<file path="src/rtl/pc_seq_pkg.sv">
// pc_seq_pkg: shared types for the program-counter sequencer.
//   pc_state_e : sequencer FSM states (RUN, HALTED, FAULTED)
//   pc_sel_e   : next-PC source select, listed from highest to lowest priority
package pc_seq_pkg;

  typedef enum logic [1:0] {
    RUN     = 2'd0,
    HALTED  = 2'd1,
    FAULTED = 2'd2
  } pc_state_e;

  typedef enum logic [2:0] {
    SEL_RET  = 3'd0,
    SEL_CALL = 3'd1,
    SEL_JUMP = 3'd2,
    SEL_SKIP = 3'd3,
    SEL_INC  = 3'd4
  } pc_sel_e;

endpackage

</file>
<file path="src/rtl/pc_sequencer_if.sv">
// pc_sequencer_if: decoder <-> PC sequencer bundle.
//   Controls (decoder drives): en, skip, jump, call, ret, target, halt, resume
//   Status (sequencer drives): address, halted, fault, stack_empty, stack_full
//   modport master : decoder / testbench side
//   modport slave  : pc_sequencer side
interface pc_sequencer_if #(
  parameter int unsigned ADDR_W = 5
) ();

  logic              en;
  logic              skip;
  logic              jump;
  logic              call;
  logic              ret;
  logic [ADDR_W-1:0] target;
  logic              halt;
  logic              resume;
  logic [ADDR_W-1:0] address;
  logic              halted;
  logic              fault;
  logic              stack_empty;
  logic              stack_full;

  modport master (
    output en, skip, jump, call, ret, target, halt, resume,
    input  address, halted, fault, stack_empty, stack_full
  );

  modport slave (
    input  en, skip, jump, call, ret, target, halt, resume,
    output address, halted, fault, stack_empty, stack_full
  );

endinterface

</file>
<file path="src/rtl/pc_ret_stack.sv">
// pc_ret_stack: LIFO of return addresses, STACK_DEPTH entries of ADDR_W bits.
//   clk, rst  : clock, synchronous active-high reset (pointer and flags only)
//   i_push    : write i_data on top (caller guarantees not full)
//   i_pop     : discard top entry (caller guarantees not empty)
//   i_data    : address to push
//   o_top     : current top-of-stack entry (undefined while empty)
//   o_empty   : registered, high when no entries
//   o_full    : registered, high when STACK_DEPTH entries held
module pc_ret_stack #(
  parameter int unsigned ADDR_W      = 5,
  parameter int unsigned STACK_DEPTH = 4
) (
  input  logic              clk,
  input  logic              rst,
  input  logic              i_push,
  input  logic              i_pop,
  input  logic [ADDR_W-1:0] i_data,
  output logic [ADDR_W-1:0] o_top,
  output logic              o_empty,
  output logic              o_full
);

  localparam int unsigned SP_W  = $clog2(STACK_DEPTH + 1);
  localparam int unsigned IDX_W = (STACK_DEPTH > 1) ? $clog2(STACK_DEPTH) : 1;

  logic [ADDR_W-1:0] r_mem [STACK_DEPTH];
  logic [SP_W-1:0]   r_sp;
  logic              r_empty;
  logic              r_full;
  logic [IDX_W-1:0]  w_wr_idx;
  logic [IDX_W-1:0]  w_rd_idx;

  // r_sp points at the next free slot; the top entry sits one below it.
  assign w_wr_idx = IDX_W'(r_sp);
  assign w_rd_idx = IDX_W'(r_sp - SP_W'(1));

  always_ff @(posedge clk) begin
    if (i_push) begin
      r_mem[w_wr_idx] <= i_data;
    end
  end

  always_ff @(posedge clk) begin
    if (rst) begin
      r_sp    <= '0;
      r_empty <= 1'b1;
      r_full  <= 1'b0;
    end else if (i_push) begin
      r_sp    <= r_sp + SP_W'(1);
      r_empty <= 1'b0;
      r_full  <= (r_sp == SP_W'(STACK_DEPTH - 1));
    end else if (i_pop) begin
      r_sp    <= r_sp - SP_W'(1);
      r_full  <= 1'b0;
      r_empty <= (r_sp == SP_W'(1));
    end
  end

  assign o_top   = r_mem[w_rd_idx];
  assign o_empty = r_empty;
  assign o_full  = r_full;

endmodule

</file>
<file path="src/rtl/pc_sequencer.sv">
// pc_sequencer: program counter and next-address logic for the fetch stage.
//   clk, rst : clock, synchronous active-high reset
//   bus      : pc_sequencer_if.slave (decoder controls in, PC/status out)
// Next PC by fixed priority ret > call > jump > skip > +1, with halt/resume
// control and a sticky fault on return-stack overflow/underflow.
// Build option: define PC_STACK_EN to include the return-address stack and
// call/ret; without it call acts as jump, ret is ignored, no faults occur.
module pc_sequencer
  import pc_seq_pkg::*;
#(
  parameter int unsigned       ADDR_W      = 5,
  parameter int unsigned       STACK_DEPTH = 4,
  parameter logic [ADDR_W-1:0] RESET_ADDR  = '0
) (
  input logic            clk,
  input logic            rst,
  pc_sequencer_if.slave  bus
);

  pc_state_e         r_state;
  logic [ADDR_W-1:0] r_pc;
  logic              r_halted;
  logic              r_fault;

  pc_sel_e           w_sel;
  logic              w_advance;
  logic              w_fault_req;
  logic [ADDR_W-1:0] w_pc_inc;
  logic [ADDR_W-1:0] w_pc_skip;
  logic [ADDR_W-1:0] w_pc_next;
  logic [ADDR_W-1:0] w_top;
  logic              w_empty;
  logic              w_full;

  // halt outranks en, so a request only acts when running and not halting.
  assign w_advance = (r_state == RUN) && !bus.halt && bus.en;
  assign w_pc_inc  = r_pc + ADDR_W'(1);
  assign w_pc_skip = r_pc + ADDR_W'(2);

  always_comb begin
    w_sel = SEL_INC;
`ifdef PC_STACK_EN
    if (bus.ret)       w_sel = SEL_RET;
    else if (bus.call) w_sel = SEL_CALL;
    else if (bus.jump) w_sel = SEL_JUMP;
    else if (bus.skip) w_sel = SEL_SKIP;
`else
    if (bus.call || bus.jump) w_sel = SEL_JUMP;
    else if (bus.skip)        w_sel = SEL_SKIP;
`endif
  end

  always_comb begin
    w_pc_next = w_pc_inc;
    unique case (w_sel)
      SEL_RET:            w_pc_next = w_top;
      SEL_CALL, SEL_JUMP: w_pc_next = bus.target;
      SEL_SKIP:           w_pc_next = w_pc_skip;
      default:            w_pc_next = w_pc_inc;
    endcase
  end

  assign w_fault_req = w_advance &&
                       (((w_sel == SEL_CALL) && w_full) ||
                        ((w_sel == SEL_RET)  && w_empty));

`ifdef PC_STACK_EN
  logic w_push;
  logic w_pop;

  assign w_push = w_advance && (w_sel == SEL_CALL) && !w_full;
  assign w_pop  = w_advance && (w_sel == SEL_RET)  && !w_empty;

  pc_ret_stack #(
    .ADDR_W      (ADDR_W),
    .STACK_DEPTH (STACK_DEPTH)
  ) u_stack (
    .clk     (clk),
    .rst     (rst),
    .i_push  (w_push),
    .i_pop   (w_pop),
    .i_data  (w_pc_inc),
    .o_top   (w_top),
    .o_empty (w_empty),
    .o_full  (w_full)
  );
`else
  localparam int unsigned unused_stack_depth = STACK_DEPTH;
  logic w_unused_ret;

  assign w_unused_ret = bus.ret;
  assign w_top        = '0;
  assign w_empty      = 1'b1;
  assign w_full       = 1'b0;
`endif

  always_ff @(posedge clk) begin
    if (rst) begin
      r_state  <= RUN;
      r_pc     <= RESET_ADDR;
      r_halted <= 1'b0;
      r_fault  <= 1'b0;
    end else begin
      unique case (r_state)
        RUN: begin
          if (bus.halt) begin
            r_state  <= HALTED;
            r_halted <= 1'b1;
          end else if (w_fault_req) begin
            r_state <= FAULTED;
            r_fault <= 1'b1;
          end else if (bus.en) begin
            r_pc <= w_pc_next;
          end
        end
        HALTED: begin
          if (bus.resume) begin
            r_state  <= RUN;
            r_halted <= 1'b0;
          end
        end
        FAULTED: begin
        end
        default: begin
          r_state <= RUN;
        end
      endcase
    end
  end

  assign bus.address     = r_pc;
  assign bus.halted      = r_halted;
  assign bus.fault       = r_fault;
  assign bus.stack_empty = w_empty;
  assign bus.stack_full  = w_full;

endmodule

</file>
<file path="src/flat_wrapper.sv">
// flat-port wrapper written by rule: the top's interface ports become plain ports
module pc_sequencer_flat import pc_seq_pkg::*;
#(
  parameter int unsigned       ADDR_W      = 5,
  parameter int unsigned       STACK_DEPTH = 4,
  parameter logic [ADDR_W-1:0] RESET_ADDR  = '0
)
  (clk, rst, bus_en, bus_skip, bus_jump, bus_call, bus_ret, bus_target, bus_halt, bus_resume, bus_address, bus_halted, bus_fault, bus_stack_empty, bus_stack_full);
  pc_sequencer_if #(.ADDR_W(ADDR_W)) bus_i ();
  input logic clk;
  input logic rst;
  input wire logic [$bits(bus_i.en)-1:0] bus_en;
  input wire logic [$bits(bus_i.skip)-1:0] bus_skip;
  input wire logic [$bits(bus_i.jump)-1:0] bus_jump;
  input wire logic [$bits(bus_i.call)-1:0] bus_call;
  input wire logic [$bits(bus_i.ret)-1:0] bus_ret;
  input wire logic [$bits(bus_i.target)-1:0] bus_target;
  input wire logic [$bits(bus_i.halt)-1:0] bus_halt;
  input wire logic [$bits(bus_i.resume)-1:0] bus_resume;
  output wire logic [$bits(bus_i.address)-1:0] bus_address;
  output wire logic [$bits(bus_i.halted)-1:0] bus_halted;
  output wire logic [$bits(bus_i.fault)-1:0] bus_fault;
  output wire logic [$bits(bus_i.stack_empty)-1:0] bus_stack_empty;
  output wire logic [$bits(bus_i.stack_full)-1:0] bus_stack_full;
  assign bus_i.en = bus_en;
  assign bus_i.skip = bus_skip;
  assign bus_i.jump = bus_jump;
  assign bus_i.call = bus_call;
  assign bus_i.ret = bus_ret;
  assign bus_i.target = bus_target;
  assign bus_i.halt = bus_halt;
  assign bus_i.resume = bus_resume;
  assign bus_address = bus_i.address;
  assign bus_halted = bus_i.halted;
  assign bus_fault = bus_i.fault;
  assign bus_stack_empty = bus_i.stack_empty;
  assign bus_stack_full = bus_i.stack_full;
  pc_sequencer #(.ADDR_W(ADDR_W), .STACK_DEPTH(STACK_DEPTH), .RESET_ADDR(RESET_ADDR)) u_core (.clk(clk), .rst(rst), .bus(bus_i));
endmodule
</file>
<file path="config.mk">
export PLATFORM = asap7
export DESIGN_NAME = pc_sequencer_flat
export DESIGN_NICKNAME = d
export VERILOG_FILES = /design/src/rtl/pc_seq_pkg.sv /design/src/rtl/pc_sequencer_if.sv /design/src/rtl/pc_ret_stack.sv /design/src/rtl/pc_sequencer.sv /design/src/flat_wrapper.sv
export SDC_FILE = /design/constraint.sdc
export NUM_CORES = 1
export LEC_CHECK = 0
export ABC_CLOCK_PERIOD_IN_PS = 360
export BUFFER_PORTS_ARGS = -buffer_cell BUFx2_ASAP7_75t_R
export CAP_MARGIN = 20
export CORE_UTILIZATION = 29
export CORNER = BC
export DETAILED_ROUTE_END_ITERATION = 7
export GPL_TIMING_DRIVEN = 0
export PLACE_DENSITY = 0.52
export SLEW_MARGIN = 15
export SYNTH_ARGS = -nofsm -noshare
export SYNTH_HDL_FRONTEND = slang
export SYNTH_HIERARCHICAL = 1
export SYNTH_MINIMUM_KEEP_SIZE = 0
export SYNTH_SLANG_ARGS = --single-unit
</file>
<file path="constraint.sdc">
# times in ps, capacitances in fF
create_clock -name clk -period 360 [get_ports clk]
set_clock_uncertainty 10 [all_clocks]
set_input_delay 0 -clock clk [delete_from_list [all_inputs] [get_ports clk]]
set_output_delay 0 -clock clk [all_outputs]
set_load 5 [all_outputs]
</file>
<file path="asap7_excerpts/config.mk">
# From asap7/config.mk (excerpt)
# A value set with ?= is a default, which the design's own settings replace.
export DONT_USE_CELLS          = *x1p*_ASAP7* *xp*_ASAP7*
export DONT_USE_CELLS          += SDF* ICG*
export MIN_ROUTING_LAYER       ?= M2
export MIN_CLK_ROUTING_LAYER   ?= M4
export MAX_ROUTING_LAYER       ?= M7
</file>
<file path="asap7_excerpts/tech.lef">
# From asap7/lef/asap7_tech_1x_201209.lef (excerpt)
LAYER M1
  TYPE ROUTING ;
  DIRECTION VERTICAL ;
  PITCH 0.036 ;
  WIDTH 0.018 ;
END M1
LAYER M2
  TYPE ROUTING ;
  DIRECTION HORIZONTAL ;
  WIDTH 0.018 ;
  PITCH 0.045 0.036 ;
END M2
LAYER M3
  TYPE ROUTING ;
  DIRECTION VERTICAL ;
  PITCH 0.036 ;
  WIDTH 0.018 ;
END M3
LAYER M4
  TYPE ROUTING ;
  DIRECTION HORIZONTAL ;
  PITCH 0.048 ;
  WIDTH 0.024 ;
END M4
LAYER M5
  TYPE ROUTING ;
  DIRECTION VERTICAL ;
  PITCH 0.048 ;
  WIDTH 0.024 ;
END M5
LAYER M6
  TYPE ROUTING ;
  DIRECTION HORIZONTAL ;
  PITCH 0.064 ;
  WIDTH 0.032 ;
END M6
LAYER M7
  TYPE ROUTING ;
  DIRECTION VERTICAL ;
  PITCH 0.064 ;
  WIDTH 0.032 ;
  TYPE ROUTING ;
  DIRECTION VERTICAL ;
END M7
# From asap7/lef/asap7sc7p5t_28_R_1x_220121a.lef (excerpt)
SITE asap7sc7p5t
  CLASS CORE ;
  SIZE 0.054 BY 0.270 ;
END asap7sc7p5t
</file>
<file path="asap7_excerpts/setRC.tcl">
# From asap7/setRC.tcl (excerpt)
# kohm/um and fF/um, for estimates until the routed wires are extracted.
set_layer_rc -layer M2 -resistance 4.62311E-02 -capacitance 1.84542E-01
set_layer_rc -layer M3 -resistance 3.63251E-02 -capacitance 1.53955E-01
set_layer_rc -layer M4 -resistance 2.03083E-02 -capacitance 1.89434E-01
set_layer_rc -layer M5 -resistance 1.93005E-02 -capacitance 1.71593E-01
set_layer_rc -layer M6 -resistance 1.18619E-02 -capacitance 1.76146E-01
set_layer_rc -layer M7 -resistance 1.25311E-02 -capacitance 1.47030E-01
set_wire_rc -signal -resistance 3.23151E-02 -capacitance 1.73323E-01
set_wire_rc -clock -resistance 5.13971E-02 -capacitance 1.44549E-01
</file>
<file path="asap7_excerpts/cells.lib">
/* Parts of the Liberty data used for synthesis and timing (excerpt, values as in the source). It
   holds, for a selection of cell families, the type with the most total area after synthesis of the
   first run. It also covers part of the worst setup path after layout of the first run. Delay
   tables are given for some arcs of that path, cut to the rows and columns near its slews and
   loads. Where several tables fit an arc's edges, the slowest sets its delay; tables that set no
   delay on this path are left out. Further tables are examples, with their first few index points
   only. Units and nominal conditions, the same in each file, are given once. Everything else is
   left out. */
/* asap7/lib/NLDM/asap7sc7p5t_AO_RVT_FF_nldm_211120.lib.gz */
library (asap7sc7p5t_AO_RVT_FF_nldm_211120) {
  delay_model : table_lookup;
  capacitive_load_unit (1,ff);
  leakage_power_unit : "1pW";
  time_unit : "1ps";
  voltage_unit : "1V";
  nom_temperature : 0;
  nom_voltage : 0.77;
  operating_conditions (PVT_0P77V_0C) {
    process : 1;
    temperature : 0;
    voltage : 0.77;
  }
  lu_table_template (delay_template_7x7_x1) {
    variable_1 : input_net_transition;
    variable_2 : total_output_net_capacitance;
  }
  cell (AO21x1_ASAP7_75t_R) {
    area : 0.08748;
    leakage_power () {
      value : 82.0151;
    }
    pin (Y) {
      direction : output;
      function : "(A1 * A2) + (B)";
      timing () {
        related_pin : "A2";
        timing_sense : positive_unate;
        timing_type : combinational;
        cell_rise (delay_template_7x7_x1) {
          index_1 ("10, 20");
          index_2 ("0.72, 1.44, 2.88");
          values ( \
            "13.773, 16.0403, 20.1113", \
            "15.9433, 18.2661, 22.3658" \
          );
        }
      }
    }
    pin (A1) {
      direction : input;
      capacitance : 0.620008;
    }
    pin (A2) {
      direction : input;
      capacitance : 0.634173;
    }
    pin (B) {
      direction : input;
      capacitance : 0.634463;
    }
  }
  cell (AO221x1_ASAP7_75t_R) {
    area : 0.1458;
    pin (Y) {
      direction : output;
      function : "(A1 * A2) + (B1 * B2) + (C)";
      timing () {
        related_pin : "C";
        timing_sense : positive_unate;
        timing_type : combinational;
        when : "(A1 * !A2 * !B1 * !B2)";
        cell_rise (delay_template_7x7_x1) {
          index_1 ("5, 10, 20");
          index_2 ("0.72, 1.44");
          values ( \
            "13.4807, 15.7211", \
            "15.1117, 17.3482", \
            "17.8943, 20.1265" \
          );
        }
      }
    }
    pin (A1) {
      direction : input;
      capacitance : 0.524398;
    }
    pin (A2) {
      direction : input;
      capacitance : 0.490212;
    }
    pin (B1) {
      direction : input;
      capacitance : 0.570435;
    }
    pin (B2) {
      direction : input;
      capacitance : 0.537586;
    }
    pin (C) {
      direction : input;
      capacitance : 0.534412;
    }
  }
}
/* asap7/lib/NLDM/asap7sc7p5t_INVBUF_RVT_FF_nldm_220122.lib.gz */
library (asap7sc7p5t_INVBUF_RVT_FF_nldm_211120) {
  cell (INVx1_ASAP7_75t_R) {
    area : 0.04374;
    leakage_power () {
      value : 32.6162;
    }
    pin (Y) {
      direction : output;
      function : "!A";
    }
    pin (A) {
      direction : input;
      capacitance : 0.683716;
    }
  }
}
/* asap7/lib/NLDM/asap7sc7p5t_OA_RVT_FF_nldm_211120.lib.gz */
library (asap7sc7p5t_OA_RVT_FF_nldm_211120) {
  lu_table_template (delay_template_7x7_x1) {
    variable_1 : input_net_transition;
    variable_2 : total_output_net_capacitance;
  }
  cell (OA211x2_ASAP7_75t_R) {
    area : 0.11664;
    leakage_power () {
      value : 109.87;
    }
    pin (Y) {
      direction : output;
      function : "(A1 * B * C) + (A2 * B * C)";
      timing () {
        related_pin : "B";
        timing_sense : positive_unate;
        timing_type : combinational;
        when : "(A1 * !A2 * C)";
        cell_rise (delay_template_7x7_x1) {
          index_1 ("5, 10");
          index_2 ("1.44, 2.88, 5.76");
          values ( \
            "19.9853, 22.859, 27.6357", \
            "21.0047, 23.8775, 28.6563" \
          );
        }
      }
    }
    pin (A1) {
      direction : input;
      capacitance : 0.541166;
    }
    pin (A2) {
      direction : input;
      capacitance : 0.570419;
    }
    pin (B) {
      direction : input;
      capacitance : 0.437017;
    }
    pin (C) {
      direction : input;
      capacitance : 0.447261;
    }
  }
}
/* asap7/lib/NLDM/asap7sc7p5t_SIMPLE_RVT_FF_nldm_211120.lib.gz */
library (asap7sc7p5t_SIMPLE_RVT_FF_nldm_250407) {
  lu_table_template (delay_template_7x7) {
    variable_1 : input_net_transition;
    variable_2 : total_output_net_capacitance;
  }
  cell (AND3x1_ASAP7_75t_R) {
    area : 0.08748;
    pin (Y) {
      direction : output;
      function : "(A * B * C)";
      timing () {
        related_pin : "C";
        timing_sense : positive_unate;
        timing_type : combinational;
        cell_rise (delay_template_7x7) {
          index_1 ("5, 10, 20");
          index_2 ("0.72, 1.44, 2.88");
          values ( \
            "17.1344, 19.7394, 24.1915", \
            "17.804, 20.4043, 24.8589", \
            "19.0026, 21.6116, 26.0782" \
          );
        }
      }
    }
    pin (A) {
      direction : input;
      capacitance : 0.653322;
    }
    pin (B) {
      direction : input;
      capacitance : 0.612447;
    }
    pin (C) {
      direction : input;
      capacitance : 0.645417;
    }
  }
  cell (NAND2x1_ASAP7_75t_R) {
    area : 0.08748;
    cell_leakage_power : 73.0228;
    leakage_power () {
      value : 73.0228;
    }
    pin (Y) {
      direction : output;
      function : "(!A) + (!B)";
    }
    pin (A) {
      direction : input;
      capacitance : 1.07898;
    }
    pin (B) {
      direction : input;
      capacitance : 1.08055;
    }
  }
  cell (XOR2x2_ASAP7_75t_R) {
    area : 0.16038;
    pin (Y) {
      direction : output;
      function : "(A * !B) + (!A * B)";
      timing () {
        related_pin : "B";
        timing_sense : non_unate;
        timing_type : combinational;
        cell_rise (delay_template_7x7) {
          index_1 ("40, 80");
          index_2 ("1.44, 2.88, 5.76");
          values ( \
            "32.7811, 35.3928, 39.8584", \
            "39.2371, 41.8523, 46.3264" \
          );
        }
      }
    }
    pin (A) {
      direction : input;
      capacitance : 0.995826;
    }
    pin (B) {
      direction : input;
      capacitance : 1.08174;
    }
  }
}
/* asap7/lib/NLDM/asap7sc7p5t_SEQ_RVT_FF_nldm_220123.lib */
library (asap7sc7p5t_SEQ_RVT_FF_nldm_220123) {
  lu_table_template (delay_template_7x7) {
    variable_1 : input_net_transition;
    variable_2 : total_output_net_capacitance;
  }
  power_lut_template (passive_power_template_7x1) {
    variable_1 : input_transition_time;
  }
  cell (DFFHQNx1_ASAP7_75t_R) {
    area : 0.2916;
    leakage_power () {
      value : 150.698;
    }
    pin (QN) {
      direction : output;
      function : "IQN";
      timing () {
        related_pin : "CLK";
        timing_sense : non_unate;
        timing_type : rising_edge;
        cell_rise (delay_template_7x7) {
          index_1 ("10, 20");
          index_2 ("5.76, 11.52, 23.04");
          values ( \
            "53.2093, 69.1807, 99.5755", \
            "55.7888, 71.7458, 102.15" \
          );
        }
      }
    }
    pin (CLK) {
      direction : input;
      capacitance : 0.52201;
      internal_power () {
        when : "(!D * !QN)";
        fall_power (passive_power_template_7x1) {
          index_1 ("5, 10, 20");
          values ( \
            "0.729938, 0.724046, 0.718802" \
          );
        }
      }
    }
    pin (D) {
      direction : input;
      capacitance : 0.62135;
    }
    ff (IQN,IQNN) {
      clocked_on : "CLK";
      next_state : "!D";
    }
  }
}
</file>
# After elaboration in Yosys (flattened, before gate mapping)
# Index checks and enable logic that the tools add are counted.
[totals] regBits=9 latchBits=0 ramBits=0 romBits=0 inputBits=14 out_inout_bits=9 elab_cells=40 mem_count=0
[classes] n_addsub=2 multipliers=0 div_mod_pow=0 n_lt_le_gt_ge=0 eq_ne=8 shift=0 n_mux=10 bitwise=3 reduce_logical=13
[ops] cell="case mux 5 bit (3 select lines)" n=1
[ops] cell="AND reduction 3 bit" n=3
[ops] cell="equality test 3 x 2 -> 1 bit (second input constant)" n=2
[ops] cell="two-way mux 2 bit" n=3
[ops] cell="two-way mux 3 bit" n=2
[ops] cell="case mux 2 bit (3 select lines)" n=1
[ops] cell="adder 5 x 1 -> 5 bit (second input constant)" n=1
[ops] cell="adder 5 x 2 -> 5 bit (second input constant)" n=1
[ops] cell="inequality test 2 bit (second input constant)" n=2
[ops] cell="AND reduction 4 bit" n=1
[ops] cell="equality test 3 x 1 -> 1 bit (second input constant)" n=1
[ops] cell="logical AND 1 bit" n=3
[ops] cell="zero test 3 bit" n=1
[ops] cell="inequality test 3 x 2 -> 1 bit (second input constant)" n=1
[ops] cell="inverter 1 bit" n=3
[ops] cell="equality test 2 x 1 -> 1 bit (second input constant)" n=1
[ops] cell="equality test 2 bit (second input constant)" n=1
[ops] cell="zero test 2 bit" n=1
[ops] cell="two-way mux 1 bit" n=2
[ops] cell="case mux 1 bit (2 select lines)" n=1
[ops] cell="nonzero test 2 bit" n=1
[ops] cell="OR reduction 2 bit" n=1
[ops] cell="zero test 1 bit" n=1
[ops] cell="logical OR 1 bit" n=1

# Longest topological paths before layout
# Gate-level depths: netlist of the first run.
[logic_depth] ltp_word=7 mapped_depth=5 depth_no_buf=5

# Worst setup path after synthesis of the first run
# No wires, ideal clock.
[synth_path] kind="flip-flop to flip-flop" startpoint="reg u_core.r_pc[2], in the netlist u_core/bus.address[2]" endpoint="reg u_core.r_pc[3], in the netlist u_core/bus.address[3]" setup_ps=15.0 t_arrival_ps=146.9 required_time_ps=335.0 setup_slack_ps=188.1 path_stages_with_launch=6 n_path_buf=0 synth_period_minus_slack_ps=171.9 path_cell_list="DFFHQNx1 -> INVx1 -> OA211x2 -> AO21x1 -> AOI22x1 -> OA21x2"
[synth_via] elab_chain_len=2 word_cells_on_any_way=3 cone_classes="add/sub: 2; mux: 1"
[synth_rtl] element="start: declaration" line="pc_sequencer.sv:21" rtl="logic [ADDR_W-1:0] r_pc;"
[synth_rtl] element="start signal: assignment" line="pc_sequencer.sv:113" rtl="r_pc <= w_pc_next;"
[synth_rtl] element="adder 5 x 1 -> 5 bit / adder 5 x 2 -> 5 bit (equally long branches)" line="pc_sequencer.sv:37, pc_sequencer.sv:38"
[synth_rtl] element="case mux 5 bit (3 select lines) (*)" line="pc_sequencer.sv:55" rtl="unique case (w_sel)"
# Mark *: on every way between the ends. The rest lies on a longest branch, timed or not.
# A chain may end at the register's enable or synchronous reset.

# Worst setup path in the final report of the first run
[layout_path] startpoint="reg u_core.r_pc[1], in the netlist u_core/bus.address[1]" endpoint="reg u_core.r_pc[2], in the netlist u_core/bus.address[2]"
# The elaborated chain is that of the path after synthesis.

# The excerpt's cells in the synthesized netlist of the first run
[synth_cells_by_type] cell_type="DFFHQNx1" n=8 total_area_um2=2.333
[synth_cells_by_type] cell_type="AO21x1" n=13 total_area_um2=1.137
[synth_cells_by_type] cell_type="INVx1" n=11 total_area_um2=0.481
[synth_cells_by_type] cell_type="NAND2x1" n=4 total_area_um2=0.350
[synth_cells_by_type] cell_type="OA211x2" n=3 total_area_um2=0.350
[synth_cells_by_type] cell_type="AND3x1" n=3 total_area_um2=0.262
[synth_cells_by_type] cell_type="XOR2x2" n=1 total_area_um2=0.160
[synth_cells_by_type] cell_type="AO221x1" n=1 total_area_um2=0.146
[synth_cells_by_type] cell_type="other types (16)" n=29 total_area_um2=2.639
[synth_cells_by_type] cell_type="total" n=73 total_area_um2=7.859

# Slew, load and delay along the final worst setup path of the first run
# With extracted wires. A load is pins plus wire; the timer also models wire resistance, so a delay can differ from the table's value at that load.
[layout_launch] kind="flip-flop to flip-flop" launch_clock_arrival_ps=27.3
[layout_path_arcs] cell_type="DFFHQNx1" arc="CLK -> QN" edge_in_out="rise -> rise" wire_delay_in_ps=0.0 input_slew_ps=11.6 output_load_fF=5.83 arc_delay_ps=53.3 out_arrival_ps=80.7
[layout_path_arcs] cell_type="XOR2x2" arc="B -> Y" edge_in_out="rise -> rise" wire_delay_in_ps=1.2 input_slew_ps=43.6 output_load_fF=0.70 arc_delay_ps=32.0 out_arrival_ps=113.9
[layout_path_arcs] cell_type="AND3x1" arc="C -> Y" edge_in_out="rise -> rise" wire_delay_in_ps=0.1 input_slew_ps=7.3 output_load_fF=1.26 arc_delay_ps=19.4 out_arrival_ps=133.3
[layout_path_arcs] cell_type="AO221x1" arc="C -> Y" edge_in_out="rise -> rise" wire_delay_in_ps=0.1 input_slew_ps=12.4 output_load_fF=0.77 arc_delay_ps=15.9 out_arrival_ps=149.3
[layout_path_arcs] cell_type="AO21x1" arc="A2 -> Y" edge_in_out="rise -> rise" wire_delay_in_ps=0.1 input_slew_ps=10.0 output_load_fF=0.53 arc_delay_ps=13.2 out_arrival_ps=162.6
[layout_path_arcs] cell_type="OA211x2" arc="B -> Y" edge_in_out="rise -> rise" wire_delay_in_ps=0.0 input_slew_ps=7.0 output_load_fF=0.67 arc_delay_ps=18.8 out_arrival_ps=181.5
[layout_capture] t_arrival_ps=181.5 required_time_ps=370.5 setup_slack_ps=189.0

==> results.txt, run 1 <==
Port-buffer cells = 17
Post-Syn Instances = 73
Min-Delay Path Class = primary input to register
Setup TNS = 0 ps
final hold vios = 0
die area = 51.9 sq um
GP Congestion = 0.482
WL M4 = 14 um
gr usage total = 4.30%
n_diodes = 0
worst-skew pair later-pin latency = 27 ps
Via density = 5.00
initial core utilization = 31.5%
cts bufs inserted = 3
CTS tree = done
CTS Sinks = 8
startpoint types = register
global route total overflow = 0
CP Data Required Time = 370 ps
clk buf depth = 2
average wire per standard cell = 1.21 um
Hold Path Origin = bus_target[3]
start point of the critical path = u_core/bus.address[1]
M2 wire length = 67 um
synth warn = 33
Period minus WS final = 171 ps
# nets final = 124
slew at the pin closest to its max-slew limit = 43.6 ps
Die H = 7.21 um
Synth Flop Type = DFFHQNx1
Leak = 6.56 nW
final-report setup violation count = 0
DRT antenna net count = 0
DRC = 0
status = completed
final non-filler cell total = 144
Ports = 23
Clk Tree Root Cell = BUFx2
fin area = 11.4 sq um
first-pass GRT wire length = 281 um
CP Max Fanout = 7
worst path arrival time = 181 ps
mapped cell area = 7.86 sq um
Hold Worst Slack = 1.75 ps
Syn Area/Cell = 0.108 sq um
vias in the first global route = 726
Seq/Total Area, Yosys = 29.7%
H-tree levels = 1
Site Rows = 18
clock slew at reported path FFs = 12 ps
synthesized flop and latch total = 8
P&R area growth vs syn = 45.4%
DR iter-0 viols = 4
core area = 24.9 sq um
critical setup path kind = register to register
relative slew slack = 86.4%
max cap viols = 0
final period utilization = 47.5%
Slew Limit Fails = 0
Cell Area, Placed = 10.2 sq um
FFs w/ async S/R, synth = 0%
post_cts resized = 0
# placed instances = 127
worst r2r src = u_core/bus.address[1]
maximum vdd drop = 2660 uV
count of cell types in the netlist = 24
routed via count = 720
crit path capture type = register
DR pass1 iterations = 2
power per cell area = 7660 mW/mm^2
share of layout cells above drive strength 1 = 48.1%
DR WL M3 = 80 um
largest net degree at the start of global routing = 10
reg2reg setup slack = 189 ps
RSZ-0062 raised after global routing = no
hpwl dp = 134 um
Routed WL = 174 um
chip width = 7.21 um
fmax = 5850 MHz
## cell type report
type / count / area (sq um)
Tap cell: 36 / 1.05
Fill cell: 153 / 13.5
Timing Repair Buffer: 31 / 2.26
Multi-Input combinational cell: 45 / 4.46
Tie cell: 3 / 0.131
Clock buffer: 3 / 0.219
Inverter: 13 / 0.598
Sequential cell: 8 / 2.33
Buffer: 5 / 0.379
## worst paths after layout
| path | end | cells after the start |
|---|---|---|
| min reg2reg | u_core/r_state[1] | 1 |
| max | u_core/bus.address[2] | 5 |
| min | u_core/bus.address[3] | 4 |
| max reg2reg | u_core/bus.address[2] | 5 |
## per-layer routing
metal,global-route usage [%],share of wire (%),vias to the layer above
M7,0,0,-
M6,0,0,0
M5,2.51,6.3,0
M4,2.21,8.0,11
M3,8.24,46,39
M2,8.28,39,357
M1,-,-,313
## through the flow
step                power (mW)  utilization, %  worst slack (ps)
global route            0.0899            45.8               185
finish                  0.0875            45.8               189
global placement        0.0623            40.9               185
detailed placement      0.0624            40.9               184
CTS                     0.0876            45.8               189
floorplan               0.0560               -               188
## state kept, by name (all words and copies together), names as in the netlist
signal              count
u_core/bus.halted       1
u_core/bus.address      5
u_core/r_state          2
## placed cells by master, fill, tap and decap left out
master	synthesis	layout
INVx2	2	2
AND4x2	1	1
OR5x1	1	1
NOR2x1	3	3
OR4x1	2	2
AO32x1	1	1
OR2x2	1	1
BUFx2	4	38
OA211x2	3	3
AND3x1	3	3
OA21x2	3	3
AOI22x1	1	1
XOR2x2	1	1
NAND2x1	4	4
AND2x2	2	2
DFFHQNx1	8	8
TIEHIx1	1	1
TIELOx1	1	2
AO221x1	1	1
BUFx3	1	1
AOI21x1	3	3
AO21x1	13	13
INVx1	11	11
OR3x1	2	2
## critical path, stage by stage (launching register included)
cell      delay [ps]
DFFHQNx1          53
XOR2x2            32
AND3x1            19
AO221x1           16
AO21x1            13
OA211x2           19
## synth_stat cells (all sizes together) (2+ instances only)
cell	count	area share, %
OR3	2	2.2
NAND2	4	4.5
AND2	2	2.2
OR4	2	2.6
INV	13	7.6
AOI21	3	4.5
NOR2	3	3.3
OA21	3	3.9
BUF	5	4.8
AND3	3	3.3
DFFHQN	8	30
AO21	13	14
OA211	3	4.5
## power breakdown
group / total (mW) / switching, mW / internal [mW]
clock network: 0.0227 / 0.0115 / 0.0112
logic: 0.0269 / 0.0131 / 0.0138
registers: 0.0379 / 0.00214 / 0.0358
## cell families after synthesis
family                    share of synthesized area (%)
other                                              1.11
buffers and inverters                              12.4
and+or+nand+nor                                    22.3
DFF                                                29.7
xor gates and xnor gates                           2.04
AOI/OAI and AO/OA                                  32.5
## what timing repair did
item	4_1_cts	5_1_grt
setup buffers	0	0
hold buffers	14	0
endpoints found under the hold margin	8	0
(Power assumes the default switching activity.)
==> inputs of run 2 (changes only) <==
--- a/config.mk
+++ b/config.mk
@@ -5,14 +5,14 @@
 export SDC_FILE = /design/constraint.sdc
 export NUM_CORES = 1
 export LEC_CHECK = 0
-export ABC_CLOCK_PERIOD_IN_PS = 360
+export ABC_CLOCK_PERIOD_IN_PS = 140
 export BUFFER_PORTS_ARGS = -buffer_cell BUFx2_ASAP7_75t_R
 export CAP_MARGIN = 20
 export CORE_UTILIZATION = 29
 export CORNER = BC
 export DETAILED_ROUTE_END_ITERATION = 7
 export GPL_TIMING_DRIVEN = 0
-export PLACE_DENSITY = 0.52
+export PLACE_DENSITY = 0.54
 export SLEW_MARGIN = 15
 export SYNTH_ARGS = -nofsm -noshare
 export SYNTH_HDL_FRONTEND = slang
==> constraint.sdc (replaced) <==
# times in ps, capacitances in fF
create_clock -name clk -period 140 [get_ports clk]
set_clock_uncertainty 10 [all_clocks]
set_input_delay 0 -clock clk [delete_from_list [all_inputs] [get_ports clk]]
set_output_delay 0 -clock clk [all_outputs]
set_load 5 [all_outputs]
==> results.txt, run 2 (synthesis results as in run 1) <==
global route total overflow = 0
RSZ-0062 raised after global routing = yes
Leak = 7.78 nW
Ports = 23
Routed WL = 171 um
fillers = 160
fmax = 6300 MHz
P&R area growth vs syn = 54.9%
gr usage total = 4.47%
commonest non-fill, non-tap cell in the layout = BUFx2
average wire per standard cell = 1.14 um
CP Max Fanout = 3
hpwl dp = 134 um
failing checks = setup timing
status = finished with violations
final period utilization = 113%
worst-skew pair later-pin latency = 28 ps
initial core utilization = 31.5%
power per cell area = 19900 mW/mm^2
DRC = 0
Period minus WS final = 159 ps
cts bufs inserted = 3
vias in the first global route = 778
Die H = 7.21 um
max reg flops = 5
routed via count = 761
n_diodes = 0
crit path capture type = register
DRT antenna net count = 0
Port-buffer cells = 17
core area = 24.9 sq um
final hold vios = 0
Site Rows = 18
DR iter-0 viols = 6
worst path arrival time = 172 ps
share of layout cells above drive strength 1 = 56.1%
commonest cells after routing, fill and taps aside = BUFx2, AO21x1, INVx1, BUFx3
Slew Limit Fails = 0
CP Data Required Time = 153 ps
critical setup path kind = register to register
CTS Sinks = 8
Setup TNS = -56.6 ps
worst setup margin = -18.8 ps
clock slew at reported path FFs = 13 ps
largest net degree at the start of global routing = 10
H-tree levels = 1
maximum vdd drop = 7190 uV
# nets final = 129
die area = 51.9 sq um
Clk Tree Root Cell = BUFx2
Via density = 5.07
startpoint types = register
CTS tree = done
final total power = 0.242 mW
max cap viols = 0
slew at the pin closest to its max-slew limit = 34.7 ps
chip width = 7.21 um
area of the multi-input gates = 4.46 sq um
clk buf depth = 2
DR pass1 iterations = 2
Register Area = 2.38 sq um
first-pass GRT wire length = 293 um
Min-Delay Path Class = primary input to register
GP Congestion = 0.494
relative slew slack = 89.2%
final-report setup violation count = 4
run 2: cell count changes in the layout (fill, tap and decap cells not counted), sizes merged:
cell  before  now
BUF       39   45
run 2: layer usage:
metal / track usage, % / up-vias / wire length [um]
M6: 0 / 0 / 0
M5: 2.01 / 0 / 9
M7: 0 / - / 0
M4: 2.95 / 13 / 17
M3: 9.37 / 45 / 84
M2: 7.59 / 379 / 61
M1: - / 324 / -
run 2: timing repair:
action	CTS	global route
setup buffers	6	1
gates resized for setup	3	0
hold buffers	12	0
hold endpoints to repair	8	0
pin swaps	6	3
gates cloned	0	0
endpoints found under the setup margin	3	5
run 2: stage by stage:
stage	util [%]	area, sq um	hold WS [ps]	instances	setup WS (ps)
after floorplan	-	7.96	2.25	74	-25.5
after global placement	41.1	10.2	4.42	127	-31.8
after detailed placement	41.1	10.2	4.39	127	-32.2
after CTS	48.5	12.1	0.311	149	-18.2
after global routing	48.8	12.2	0.949	150	-22.1
final	48.8	12.2	0.528	150	-18.8
run 2: worst paths after layout:
path | from | to | slack, ps | depth (start not counted)
max | u_core/bus.address[2] | u_core/bus.address[2] | -19 | 5
min | bus_target[0] | u_core/bus.address[0] | 0.5 | 5
max reg2reg | u_core/bus.address[2] | u_core/bus.address[2] | -19 | 5
min reg2reg | u_core/bus.address[4] | u_core/bus.address[4] | 36 | 2
run 2: critical path: stages, from the launching register on:
cell and delay, ps:
DFFHQNx2 47, XOR2x2 23, AND3x1 12, AO221x1 22, AO21x1 14, OA211x2 25
run 2: cell type report:
type	instances	share of cell area [%]
clock buffer	4	2.40
tie	3	1.08
inverter	13	5.27
buffer	5	3.11
multi-input combinational	45	36.6
sequential	8	19.5
timing repair buffer	36	23.4
tap	36	8.62
run 2: power breakdown:
group          internal (mW)  total, mW  switching (mW)
logic                 0.0400     0.0763          0.0363
clock network         0.0377     0.0685          0.0308
registers             0.0926     0.0968         0.00423
==> inputs of run 3 (changes only) <==
--- a/config.mk
+++ b/config.mk
@@ -8,11 +8,14 @@
 export ABC_CLOCK_PERIOD_IN_PS = 140
 export BUFFER_PORTS_ARGS = -buffer_cell BUFx2_ASAP7_75t_R
 export CAP_MARGIN = 20
-export CORE_UTILIZATION = 29
+export CELL_PAD_IN_SITES_DETAIL_PLACEMENT = 1
+export CELL_PAD_IN_SITES_GLOBAL_PLACEMENT = 2
+export CORE_UTILIZATION = 25
 export CORNER = BC
 export DETAILED_ROUTE_END_ITERATION = 7
 export GPL_TIMING_DRIVEN = 0
-export PLACE_DENSITY = 0.54
+export HOLD_SLACK_MARGIN = 15.0
+export PLACE_DENSITY = 0.74
 export SLEW_MARGIN = 15
 export SYNTH_ARGS = -nofsm -noshare
 export SYNTH_HDL_FRONTEND = slang
==> results.txt, run 3 (synthesis results as in run 1) <==
Clk Tree Root Cell = BUFx2
Leak = 8.28 nW
slew at the pin closest to its max-slew limit = 35.3 ps
reg2reg setup slack = -23 ps
Hold Worst Slack = 15.9 ps
average wire per standard cell = 1.21 um
Site Rows = 20
CTS tree = done
clock slew at reported path FFs = 13 ps
startpoint types = register
largest net degree at the start of global routing = 10
Register Area = 2.38 sq um
Via density = 4.86
Hold Path Origin = bus_halt
fmax = 6150 MHz
worst path arrival time = 173 ps
R2R cell count = 6
relative slew slack = 89.0%
Port-buffer cells = 17
Place WS = -31.9 ps
crit path capture type = register
DR iter-0 viols = 4
share of layout cells above drive strength 1 = 62.1%
fillers = 237
commonest non-fill, non-tap cell in the layout = BUFx2
maximum vdd drop = 7000 uV
final-report setup violation count = 4
GP Congestion = 0.474
commonest cells after routing, fill and taps aside = BUFx2, AO21x1, INVx1, BUFx3
Setup TNS = -66.8 ps
die area = 57.9 sq um
final non-filler cell total = 172
power per cell area = 18700 mW/mm^2
n_diodes = 0
CP Max Fanout = 4
routed via count = 836
status = finished with violations
# placed instances = 131
final core occ = 44.9%
Worst R2R End = u_core/bus.address[3]
chip width = 7.61 um
first-pass GRT wire length = 362 um
Worst Hold Depth = 5
Worst Hold Endpoint = u_core/r_state[0]
P&R area growth vs syn = 71.4%
worst setup margin = -22.6 ps
Slew Limit Fails = 0
Period minus WS final = 163 ps
Min-Delay Path Class = primary input to register
clk buf depth = 2
failing checks = setup timing
max reg flops = 5
fin area = 13.5 sq um
DR pass1 iterations = 2
final period utilization = 116%
hpwl dp = 143 um
RSZ-0062 raised after global routing = yes
core area = 30.0 sq um
global route total overflow = 0
final hold vios = 0
DRC = 0
Cell Area, Placed = 10.4 sq um
vias in the first global route = 885
final total power = 0.252 mW
worst r2r src = u_core/bus.address[1]
initial core utilization = 26.2%
CTS Sinks = 8
max cap viols = 0
Routed WL = 208 um
Die H = 7.61 um
critical setup path kind = register to register
DRT antenna net count = 0
# nets final = 147
CP Data Required Time = 150 ps
area of the multi-input gates = 4.46 sq um
H-tree levels = 1
Ports = 23
cts bufs inserted = 3
worst-skew pair later-pin latency = 29 ps
gr usage total = 4.90%
-- run 3: changes by cell type in the layout (fill, tap and decap cells not counted) --
cell	delta
BUFx3	+1
BUFx2	+19
BUFx6f	-2
-- run 3: timing repair --
action / CTS / global route
hold buffers: 31 / 0
setup endpoints to repair: 3 / 5
gates resized for setup: 2 / 0
endpoints found under the hold margin: 8 / 0
pin swaps: 1 / 1
setup buffers: 5 / 1
-- run 3: worst max-delay path by stage --
stage / startpoint / to / depth (start not counted)
finish: u_core/bus.address[1] / u_core/bus.address[3] / 6
detailed placement: u_core/r_state[1] / u_core/bus.address[3] / 5
floorplan: u_core/bus.address[2] / u_core/bus.address[2] / 5
CTS: u_core/bus.address[1] / u_core/bus.address[3] / 6
global placement: u_core/r_state[0] / u_core/bus.address[3] / 5
global route: u_core/bus.address[1] / u_core/bus.address[3] / 6
-- run 3: where the power goes --
| group | internal [mW] | leakage [nW] | switching, mW |
|---|---|---|---|
| Combinational | 0.0474 | 6.68 | 0.0385 |
| Clock | 0.0377 | 0.174 | 0.0313 |
| Sequential | 0.0926 | 1.43 | 0.00491 |
-- run 3: layout make-up --
| class | instances | share of cell area (%) |
|---|---|---|
| Inverter | 13 | 4.76 |
| Sequential cell | 8 | 17.6 |
| Tap cell | 40 | 8.66 |
| Timing Repair Buffer | 54 | 29.9 |
| Tie cell | 3 | 0.974 |
| Multi-Input combinational cell | 45 | 33.1 |
| Buffer | 5 | 2.81 |
| Clock buffer | 4 | 2.16 |
-- run 3: worst max-delay path, cell delays in order, from the launching register on --
cell	delay, ps
DFFHQNx2	48
BUFx3	19
OR3x1	23
INVx1	7
AO32x1	17
AND2x2	15
OA21x2	14
-- run 3: layer usage --
layer / track usage, % / wire [um] / vias to the layer above
M4: 2.35 / 14 / 15
M3: 9.88 / 99 / 29
M6: 0 / 0 / 0
M5: 2.18 / 9 / 0
M2: 9.58 / 85 / 432
M1: - / - / 360
M7: 0 / 0 / -
